`src/rtl/mul.sv`:
```
// mul: sequential signed shift-add multiplier.
//
// Multiplies two signed DATA_MUL-bit operands and returns the signed
// 2*DATA_MUL-bit product DATA_MUL+1 clock edges after the start edge.
// The operands are converted to magnitudes when the operation starts. The
// magnitudes are multiplied with a radix-2 shift-add loop, and the sign is
// applied in a final fix-up cycle. The start/finish handshake matches the
// sequential divider, so the two blocks can be swapped in the sequencer.
//
// Ports:
//   CLK      in   clock, rising edge
//   RST_N    in   asynchronous active-low reset
//   I_EN     in   start request, only sampled while idle
//   I_MCAND  in   signed multiplicand, DATA_MUL bits
//   I_MPLR   in   signed multiplier, DATA_MUL bits
//   O_PRD    out  signed product, 2*DATA_MUL bits, valid while O_FN=1
//   O_FN     out  done level, cleared by the next accepted start
//   O_BUSY   out  high while an operation is in CALC or FIX
module mul #(
  parameter int DATA_MUL = 4
) (
  input  logic                    CLK,
  input  logic                    RST_N,
  input  logic                    I_EN,
  input  logic [DATA_MUL-1:0]     I_MCAND,
  input  logic [DATA_MUL-1:0]     I_MPLR,
  output logic [2*DATA_MUL-1:0]   O_PRD,
  output logic                    O_FN,
  output logic                    O_BUSY
);

  localparam int CW = $clog2(DATA_MUL + 1);
  localparam logic [CW-1:0] CNT_INIT = CW'(DATA_MUL);
  localparam logic [CW-1:0] CNT_ONE  = {{(CW-1){1'b0}}, 1'b1};
  localparam logic [DATA_MUL-1:0]   ONE_W = {{(DATA_MUL-1){1'b0}}, 1'b1};
  localparam logic [2*DATA_MUL-1:0] ONE_P = {{(2*DATA_MUL-1){1'b0}}, 1'b1};

  typedef enum logic [1:0] {
    IDLE,
    CALC,
    FIX
  } state_t;

  state_t state;
  state_t state_next;

  logic [DATA_MUL-1:0]   mcand_mag;
  logic [DATA_MUL:0]     hi;
  logic [DATA_MUL-1:0]   lo;
  logic [CW-1:0]         cnt;
  logic                  neg;

  logic [DATA_MUL-1:0]   mcand_abs;
  logic [DATA_MUL-1:0]   mplr_abs;
  logic [DATA_MUL-1:0]   addend;
  logic [DATA_MUL:0]     sum;
  logic [2*DATA_MUL-1:0] prod_mag;

  // The most negative operand negates back to itself. Read as unsigned, that
  // value is 2^(W-1), which is the correct magnitude, so no extra bit is needed.
  always_comb begin
    mcand_abs = I_MCAND[DATA_MUL-1] ? (~I_MCAND + ONE_W) : I_MCAND;
    mplr_abs  = I_MPLR[DATA_MUL-1]  ? (~I_MPLR + ONE_W)  : I_MPLR;
  end

  // One shift-add step. hi carries one spare bit so that the carry of the
  // partial sum is kept. That carry then shifts down into hi[W-1].
  always_comb begin
    addend   = lo[0] ? mcand_mag : '0;
    sum      = hi + {1'b0, addend};
    prod_mag = {hi[DATA_MUL-1:0], lo};
  end

  // Next-state logic. The counter starts at DATA_MUL, so CALC runs for
  // exactly DATA_MUL edges before FIX.
  always_comb begin
    state_next = state;
    case (state)
      IDLE:    if (I_EN) state_next = CALC;
      CALC:    if (cnt == CNT_ONE) state_next = FIX;
      FIX:     state_next = IDLE;
      default: state_next = IDLE;
    endcase
  end

  always_ff @(posedge CLK or negedge RST_N) begin
    if (!RST_N) state <= IDLE;
    else        state <= state_next;
  end

  // Datapath. O_PRD and O_FN hold their values while idle. Only an accepted
  // start clears O_FN, and only FIX updates O_PRD.
  always_ff @(posedge CLK or negedge RST_N) begin
    if (!RST_N) begin
      mcand_mag <= '0;
      hi        <= '0;
      lo        <= '0;
      cnt       <= '0;
      neg       <= 1'b0;
      O_PRD     <= '0;
      O_FN      <= 1'b0;
    end else begin
      case (state)
        IDLE: begin
          if (I_EN) begin
            mcand_mag <= mcand_abs;
            neg       <= I_MCAND[DATA_MUL-1] ^ I_MPLR[DATA_MUL-1];
            hi        <= '0;
            lo        <= mplr_abs;
            cnt       <= CNT_INIT;
            O_FN      <= 1'b0;
          end
        end
        CALC: begin
          hi  <= {1'b0, sum[DATA_MUL:1]};
          lo  <= {sum[0], lo[DATA_MUL-1:1]};
          cnt <= cnt - CNT_ONE;
        end
        FIX: begin
          // A zero magnitude negates to zero, so a negative zero cannot occur.
          O_PRD <= neg ? (~prod_mag + ONE_P) : prod_mag;
          O_FN  <= 1'b1;
        end
        default: ;
      endcase
    end
  end

  assign O_BUSY = (state == CALC) || (state == FIX);

endmodule
```
`config.mk`:
```
export PLATFORM = ihp-sg13g2
export DESIGN_NAME = mul
export DESIGN_NICKNAME = d
export VERILOG_FILES = /design/src/rtl/mul.sv
export SDC_FILE = /design/constraint.sdc
export NUM_CORES = 1
export LEC_CHECK = 0
export ABC_AREA = 1
export BUFFER_PORTS_ARGS = -buffer_cell sg13g2_buf_2
export CAP_MARGIN = 20
export CORE_MARGIN = 24
export CORE_UTILIZATION = 40
export CTS_CLUSTER_DIAMETER = 200
export CTS_CLUSTER_SIZE = 4
export DETAILED_ROUTE_END_ITERATION = 7
export PLACE_DENSITY = 0.65
export SYNTH_ARGS = -nofsm -noshare
export SYNTH_HDL_FRONTEND = slang
export SYNTH_SLANG_ARGS = --single-unit
```
`constraint.sdc`:
```
create_clock -name CLK -period 2.6 [get_ports CLK]
set_input_delay 0.78 -clock CLK [delete_from_list [all_inputs] [get_ports CLK]]
set_output_delay 0.78 -clock CLK [all_outputs]
set_load 0.1 [all_outputs]
```
`ihp-sg13g2_excerpts/config.mk`:
```
# Some lines of ihp-sg13g2/config.mk
# A value set with ?= is a default, which the design's own settings replace.
export DONT_USE_CELLS += \
sg13g2_lgcp_1 \
sg13g2_sighold \
sg13g2_slgcp_1 \
sg13g2_dfrbp_2
export IO_PLACER_V ?= Metal2
export IO_PLACER_H ?= Metal3
export CORE_MARGIN ?= 17.5
export PLACE_DENSITY ?= 0.65
export MIN_ROUTING_LAYER    ?= Metal2
export MAX_ROUTING_LAYER    ?= Metal5
```
`ihp-sg13g2_excerpts/tech.lef`:
```
# Some lines of ihp-sg13g2/lef/sg13g2_tech.lef
LAYER Metal2
  TYPE ROUTING ;
  DIRECTION VERTICAL ;
  PITCH 0.48 ;
  WIDTH 0.20 ;
END Metal2
LAYER Metal3
  TYPE ROUTING ;
  DIRECTION HORIZONTAL ;
  PITCH 0.42 ;
  WIDTH 0.20 ;
END Metal3
LAYER Metal4
  TYPE ROUTING ;
  DIRECTION VERTICAL ;
  PITCH 0.48 ;
  WIDTH 0.20 ;
END Metal4
LAYER Metal5
  TYPE ROUTING ;
  DIRECTION HORIZONTAL ;
  PITCH 0.42 ;
  WIDTH 0.20 ;
END Metal5
# Some lines of ihp-sg13g2/lef/sg13g2_stdcell.lef
SITE CoreSite
  CLASS CORE ;
  SIZE 0.48 BY 3.78 ;
END CoreSite
```
`ihp-sg13g2_excerpts/setRC.tcl`:
```
# Some lines of ihp-sg13g2/setRC.tcl
# kohm/um and pF/um, for estimates until the routed wires are extracted.
set_layer_rc -layer Metal2 -resistance 2.53519E-03 -capacitance 1.69121E-04
set_layer_rc -layer Metal3 -resistance 1.54329E-03 -capacitance 1.82832E-04
set_layer_rc -layer Metal4 -resistance 6.31424E-04 -capacitance 1.66454E-04
set_layer_rc -layer Metal5 -resistance 6.84051E-04 -capacitance 8.57431E-05
set_wire_rc -signal -resistance 2.07259E-03 -capacitance 1.73072E-04
set_wire_rc -clock -resistance 2.48603E-03 -capacitance 1.44812E-04
```
`ihp-sg13g2_excerpts/cells.lib`:
```
/* Excerpt of the cell library that the flow read, with its values unchanged. Cells: for some kinds
   of gate, the type with the most total area after synthesis. Some cells of the worst setup path
   after layout are included. Some of that path's arcs have their delay table, with only the index
   points near the path's slews and loads. Other cells, attributes and tables are omitted. */
/* ihp-sg13g2/lib/sg13g2_stdcell_typ_1p20V_25C.lib */
library (sg13g2_stdcell_typ_1p20V_25C) {
  delay_model : table_lookup;
  capacitive_load_unit (1,pf);
  leakage_power_unit : "1pW";
  time_unit : "1ns";
  voltage_unit : "1V";
  nom_temperature : 25;
  nom_voltage : 1.2;
  operating_conditions (sg13g2_stdcell_typ_1p20V_25C) {
    process : 1;
    temperature : 25;
    voltage : 1.2;
  }
  lu_table_template (TIMING_DELAY_7x7ds1) {
    variable_1 : input_net_transition;
    variable_2 : total_output_net_capacitance;
  }
  cell (sg13g2_a21oi_1) {
    area : 9.072;
    cell_leakage_power : 114.477;
    pin (Y) {
      direction : "output";
      function : "!((A1*A2)+B1)";
    }
    pin (A1) {
      direction : "input";
      capacitance : 0.00301392;
    }
    pin (A2) {
      direction : "input";
      capacitance : 0.00304949;
    }
    pin (B1) {
      direction : "input";
      capacitance : 0.00287829;
    }
  }
  cell (sg13g2_buf_2) {
    area : 9.072;
    pin (X) {
      direction : "output";
      function : "A";
      timing () {
        related_pin : "A";
        timing_sense : positive_unate;
        timing_type : combinational;
        cell_rise (TIMING_DELAY_7x7ds1) {
          index_1 ("0.0186, 0.0966");
          index_2 ("0.078, 0.1296, 0.216");
          values ( \
            "0.169967, 0.241918, 0.362315", \
            "0.20844, 0.280341, 0.400506" \
          );
        }
      }
    }
    pin (A) {
      direction : "input";
      capacitance : 0.00261926;
    }
  }
  cell (sg13g2_dfrbpq_1) {
    area : 48.9888;
    cell_leakage_power : 510.516;
    pin (Q) {
      direction : "output";
      function : "IQ";
      timing () {
        related_pin : "CLK";
        timing_sense : non_unate;
        timing_type : rising_edge;
        cell_rise (TIMING_DELAY_7x7ds1) {
          index_1 ("0.0186, 0.0966");
          index_2 ("0.001, 0.0234");
          values ( \
            "0.156312, 0.221556", \
            "0.193883, 0.259702" \
          );
        }
      }
    }
    pin (CLK) {
      direction : "input";
      capacitance : 0.00276968;
    }
    pin (D) {
      direction : "input";
      capacitance : 0.00141962;
    }
    pin (RESET_B) {
      direction : "input";
      capacitance : 0.00508666;
    }
    ff (IQ,IQN) {
      clear : "RESET_B'";
      clocked_on : "CLK";
      next_state : "D";
    }
  }
  cell (sg13g2_inv_1) {
    area : 5.4432;
    pin (Y) {
      direction : "output";
      function : "!(A)";
      timing () {
        related_pin : "A";
        timing_sense : negative_unate;
        timing_type : combinational;
        cell_fall (TIMING_DELAY_7x7ds1) {
          index_1 ("0.0186, 0.0966, 0.174, 0.3294, 0.6408");
          index_2 ("0.001, 0.0234");
          values ( \
            "0.0198838, 0.0721482", \
            "0.0396842, 0.11785", \
            "0.0504068, 0.151895", \
            "0.0639681, 0.20284", \
            "0.0825663, 0.278092" \
          );
        }
      }
    }
    pin (A) {
      direction : "input";
      capacitance : 0.00286745;
    }
  }
  cell (sg13g2_nand2_1) {
    area : 7.2576;
    cell_leakage_power : 81.2456;
    pin (Y) {
      direction : "output";
      function : "!(A*B)";
      timing () {
        related_pin : "B";
        timing_sense : negative_unate;
        timing_type : combinational;
        cell_rise (TIMING_DELAY_7x7ds1) {
          index_1 ("0.0966, 0.174, 0.3294");
          index_2 ("0.001, 0.0234");
          values ( \
            "0.0522366, 0.133473", \
            "0.0659379, 0.1681", \
            "0.0840519, 0.222351" \
          );
        }
      }
    }
    pin (A) {
      direction : "input";
      capacitance : 0.00288593;
    }
    pin (B) {
      direction : "input";
      capacitance : 0.00297812;
    }
  }
  cell (sg13g2_nor2_2) {
    area : 10.8864;
    pin (Y) {
      direction : "output";
      function : "!(A+B)";
      timing () {
        related_pin : "B";
        timing_sense : negative_unate;
        timing_type : combinational;
        cell_rise (TIMING_DELAY_7x7ds1) {
          index_1 ("0.0186, 0.0966, 0.174");
          index_2 ("0.0234, 0.039, 0.0648");
          values ( \
            "0.0993172, 0.144975, 0.219761", \
            "0.133242, 0.179925, 0.255235", \
            "0.161613, 0.212425, 0.289809" \
          );
        }
      }
    }
    pin (A) {
      direction : "input";
      capacitance : 0.00580332;
    }
    pin (B) {
      direction : "input";
      capacitance : 0.00560432;
    }
  }
}
```
* After elaboration in Yosys (flattened, before gate mapping)
Index checks and enable logic that the tools add are counted.
Word-level totals: output and inout port bits 10, flip-flop bits (word level) 28, logic and storage cells 45, input bits 11
Operators by class: mux-type cells 15, reduce and logical (&&, ||, !) cells 8, add/sub/neg operators 5, bitwise gates (word level) 4, equality and inequality tests 5
Operator list (number):
- 2-to-1 mux 4 bit | 4
- one-hot mux 5 bit (2 select lines) | 1
- adder 4 x 1 -> 4 bit, second input constant | 2
- adder 8 x 1 -> 8 bit, second input constant | 1
- 2-to-1 mux 8 bit | 1
- inverter 4 bit | 2
- inverter 8 bit | 1
- one-hot mux 4 bit (2 select lines) | 1
- AND reduction 2 bit | 4
- one-hot mux 3 bit (2 select lines) | 1
- adder 5 x 4 -> 5 bit | 1
- 2-to-1 mux 5 bit | 1
- 2-to-1 mux 2 bit | 2
- != test 2 bit, second input constant | 2
- one-hot mux 2 bit (2 select lines) | 1
- nonzero test 2 bit | 2
- equality test 3 x 1 -> 1 bit, second input constant | 1
- 2-to-1 mux 3 bit | 1
- subtractor 3 x 1 -> 3 bit, second input constant | 1
- equality test 2 x 1 -> 1 bit, second input constant | 1
- equality test 2 bit, second input constant | 1
- logical NOT 2 bit | 1
- one-hot mux 1 bit (2 select lines) | 1
- logical OR 1 bit | 1
- other kinds (2) | 2

* Logic depth before layout (Yosys ltp)
word-level depth 5, mapped depth 9, mapped depth without buffers 8

* Least setup slack after synthesis
Ideal clock, no wire load.
path kind register -> output, start point register state[0], end point output port O_BUSY, cell stages (with the launch flop) 5, path slack 0.950 ns, buffers on the path 0, arrival 0.870 ns, required time 1.820 ns, cells stage by stage dfrbpq_1 inv_1 nor2_2 inv_1 nand2_1
On the way: longest elaborated chain between the ends 2, elaborated cells between the ends (all ways) 3, classes of those cells eq/ne (2); reduce/logical (1)
Ends and longest elaborated chain:
- start, declared | line 44 | state_t state;
- start signal, assigned | line 88 | else state <= state_next;
- equality test 2 x 1 -> 1 bit or equality test 2 bit (tied branches) | line 129 | assign O_BUSY = (state == CALC) || (state == FIX);
- logical OR 1 bit * | line 129
- end, declared | line 29 | output logic O_BUSY
Every way passes the cells marked *; elsewhere a longest branch is shown, timed or not.

* Worst setup path in the final report
start point register state[1], end point output port O_BUSY
The elaborated chain is that of the path after synthesis.

* Cells and area after synthesis, for the excerpt's cell types
Cells by type:
- dfrbpq_1 | number 27, area of all instances 1322.7 µm²
- a21oi_1 | number 22, area of all instances 199.6 µm²
- nand2_1 | number 22, area of all instances 159.7 µm²
- inv_1 | number 17, area of all instances 92.5 µm²
- nor2_2 | number 3, area of all instances 32.7 µm²
- buf_2 | number 2, area of all instances 18.1 µm²
- other types (23) | number 73, area of all instances 769.3 µm²
- all cells | number 166, area of all instances 2594.6 µm²

* Slew, load and delay along the final worst setup path
With extracted wires. A load is pins plus wire; the timer also models wire resistance, so a delay can differ from the table's value at that load.
Launch: path kind register -> output, launch clock arrival 0.1896 ns
Arc by arc:
- dfrbpq_1 | timing arc CLK to Q, edges rise to rise, input wire delay 0.0000 ns, slew at the input 0.0462 ns, load 0.0137 pF, cell delay 0.2067 ns
- inv_1 | timing arc A to Y, edges rise to fall, input wire delay 0.0001 ns, slew at the input 0.0643 ns, load 0.0144 pF, cell delay 0.0719 ns
- nor2_2 | timing arc B to Y, edges fall to rise, input wire delay 0.0001 ns, slew at the input 0.0586 ns, load 0.0451 pF, cell delay 0.1803 ns
- inv_1 | timing arc A to Y, edges rise to fall, input wire delay 0.0004 ns, slew at the input 0.1989 ns, load 0.0170 pF, cell delay 0.1292 ns
- nand2_1 | timing arc B to Y, edges fall to rise, input wire delay 0.0002 ns, slew at the input 0.0996 ns, load 0.0046 pF, cell delay 0.0661 ns
- buf_2 | timing arc A to X, edges rise to rise, input wire delay 0.0000 ns, slew at the input 0.0470 ns, load 0.1025 pF, cell delay 0.2171 ns
At the end point: arrival 1.0632 ns, required time 1.8200 ns, path slack 0.7568 ns

==> flow_metrics.tcl <==
set metrics [dict create \
    status "finished clean" \
    io_buffer_count 20 \
    syn_area_mm2 0.00259 \
    first_pass_iters 4 \
    n_antenna_cell 0 \
    synth_ff_type "dfrbpq_1" \
    max-clock-path-buffers 2 \
    cts_setup_buffers 0 \
    initial_core_util 0.428 \
    postSynthAreaPerCell_um2 15.6 \
    ys_seq_area_frac 0.510 \
    syn-num-nets 177 \
    wl_per_cell_um 21.6 \
    internal_power_mw 1.12 \
    p_sw_mw 0.713 \
    criticalPathCategory "reg -> out" \
    crit_end "O_BUSY" \
    grt_pass1_vias 1176 \
    irDropWorstVdd_uv 4640 \
    layout.nets 209 \
    drt-initial-drc-count 89 \
    cts-root-buf "buf_4" \
    gr-usage-all-layers 0.0382 \
    pwr-share-seq 0.495 \
    place_hpwl_um 3550 \
    worst-path-max-fanout 8 \
    totalWireLength_um 4260 \
    final_max_slew_viol_count 0 \
    critPathRequiredTime_ps 1820 \
    die_area_mm2 0.0165 \
    p_leak_nw 212 \
    clk_latency_ps 190 \
    dp_cells 191 \
    drc 0 \
    powerDensity_mw_per_mm2 642 \
    dpl-instance-area_mm2 0.00277 \
    drv_cap 0 \
    num_io_pins 21 \
    fin_setup_tns_ps 0 \
    grt_max_degree 9 \
    yosysUniqueCellTypes 29 \
    design_area_mm2 0.00285 \
    cts.clk_slew.worst_paths_ps 50 \
    syn_inst 166 \
    drive_gt1_frac 0.173 \
    gr-total-overflow 0 \
    hold_viol_final 0 \
    cts_tree "built" \
    gp_congestion 0.464 \
    slew_headroom 0.879 \
    fin_skew_ps 1.60 \
    cts_buffers 5 \
    setup_slack_ps 757 \
    num_rows 20 \
    ys_ff_latch 27 \
    startpoint "state[1]" \
    hold_ws_ps 297 \
    grt_first_pass_wirelength_um 7010 \
    r2r_slack_ps 1490 \
    cp.arrival_ps 1060 \
    coreArea_mm2 0.00606 \
    stdcell_count 197 \
    min_period_ps 1840 \
    dieWidth_um 129 \
    max_freq_mhz 543 \
    rsz0062_at_grt "no" \
    antenna_found_initial 0 \
    htreeDepth 2 \
    cts.sinks 27 \
    pre_cts_slack_ps 867 \
    hp-class "reg -> reg" \
    post_cts_resized 0 \
    cp-end-kind "primary output" \
    fanout_violations 0 \
    sw_frac_of_total 0.390 \
    tap_cells 0 \
    vias 1130 \
    worstMarginPinSlew_ps 305 \
    die_h_um 129 \
    final_core_util 0.470 \
    period_share 0.709 \
    reg2reg_depth 9 \
    crit_path_start_kind "flip-flop" \
    hold_buffers 0 \
    finalSetupViolCount 0 \
    rr_endpoint "hi[3]" \
    timing.rr.start "lo[0]" \
    area_delta_synth_final_pct 9.79 \
    clkPwrFrac 0.083 \
    yosys_warnings 1 \
    viasPerCell 5.74 \
    comb_power_share 0.422 \
    post-layout-total-power_mw 1.83 \
    drt.antenna.violating_nets 0 \
]
## cell families after synthesis
logic type / synth area share
AND/OR/NAND/NOR: 0.206
multiplexers: 0.00699
AO/OA/AOI/OAI: 0.151
XOR/XNOR: 0.0559
flip-flops: 0.510
buffers and inverters: 0.0699
## cells in the mapped netlist (2+ instances only)
cell type	count	area (um2)
dfrbpq_1	27	1320
a21oi_1	22	200
nor2_1	14	102
xnor2_1	8	116
inv_1	17	92.5
nand3b_1	2	25.4
nor2b_1	3	27.2
xor2_1	2	29.0
nand3_1	8	72.6
nor3_1	4	36.3
nor2_2	3	32.7
buf_2	2	18.1
o21ai_1	17	154
nand2_1	22	160
## layout by cell type (no fill, tap or decap), drive strengths merged
cell type  count
dfrbpq        27
xnor2          8
nand3b         2
o21ai         17
a21oi         23
nor2b          4
xor2           2
nand3          8
nor3           5
mux2           1
nor4           1
nand2b         1
a22oi          1
nor2          17
a21o           1
nand2         23
buf           34
and2           1
nand4          1
inv           20
## layout make-up
cell class | count | area, um2
clock buffers | 5 | 72.6
repair buffers | 29 | 247
fillers | 374 | 3210
multi-input cells | 116 | 1090
clock inverters | 1 | 5.44
flip-flops and latches | 27 | 1320
inverters | 19 | 111
## power by group through the flow
stage / clock network (mW) / registers, mW / logic (mW)
floorplan: 0 / 1.12 / 0.422
global placement: 0 / 0.910 / 0.763
detailed placement: 0 / 0.913 / 0.777
CTS: 0.159 / 0.906 / 0.780
global route: 0.176 / 0.923 / 0.854
finish: 0.153 / 0.905 / 0.771
## sequential cells by signal, indices dropped and copies added, names as in the netlist
signal / cells
O_PRD: 8
O_FN: 1
neg: 1
lo: 4
hi: 4
cnt: 3
state: 2
mcand_mag: 4
## how the worst min path moves through the flow
stage	from	end	slack [ps]	depth (start not counted)
after detailed placement	O_PRD[7]	O_PRD[7]	290	2
after global routing	O_PRD[7]	O_PRD[7]	330	2
after CTS	O_PRD[7]	O_PRD[7]	300	2
after floorplan	cnt[2]	cnt[2]	270	1
after global placement	O_PRD[7]	O_PRD[7]	290	2
final	O_PRD[7]	O_PRD[7]	300	2
## critical path: stages, from the launching register on
cell and delay, ps:
dfrbpq_1 210, inv_1 70, nor2_2 180, inv_1 130
nand2_1 70, buf_2 220
## metal layers
layer   wire (um)  global-route usage
Metal2       2350              0.0957
Metal3       1830              0.0610
Metal4         87                   0
Metal5          0                   0
No activity file was read; power rests on OpenSTA's default activity.
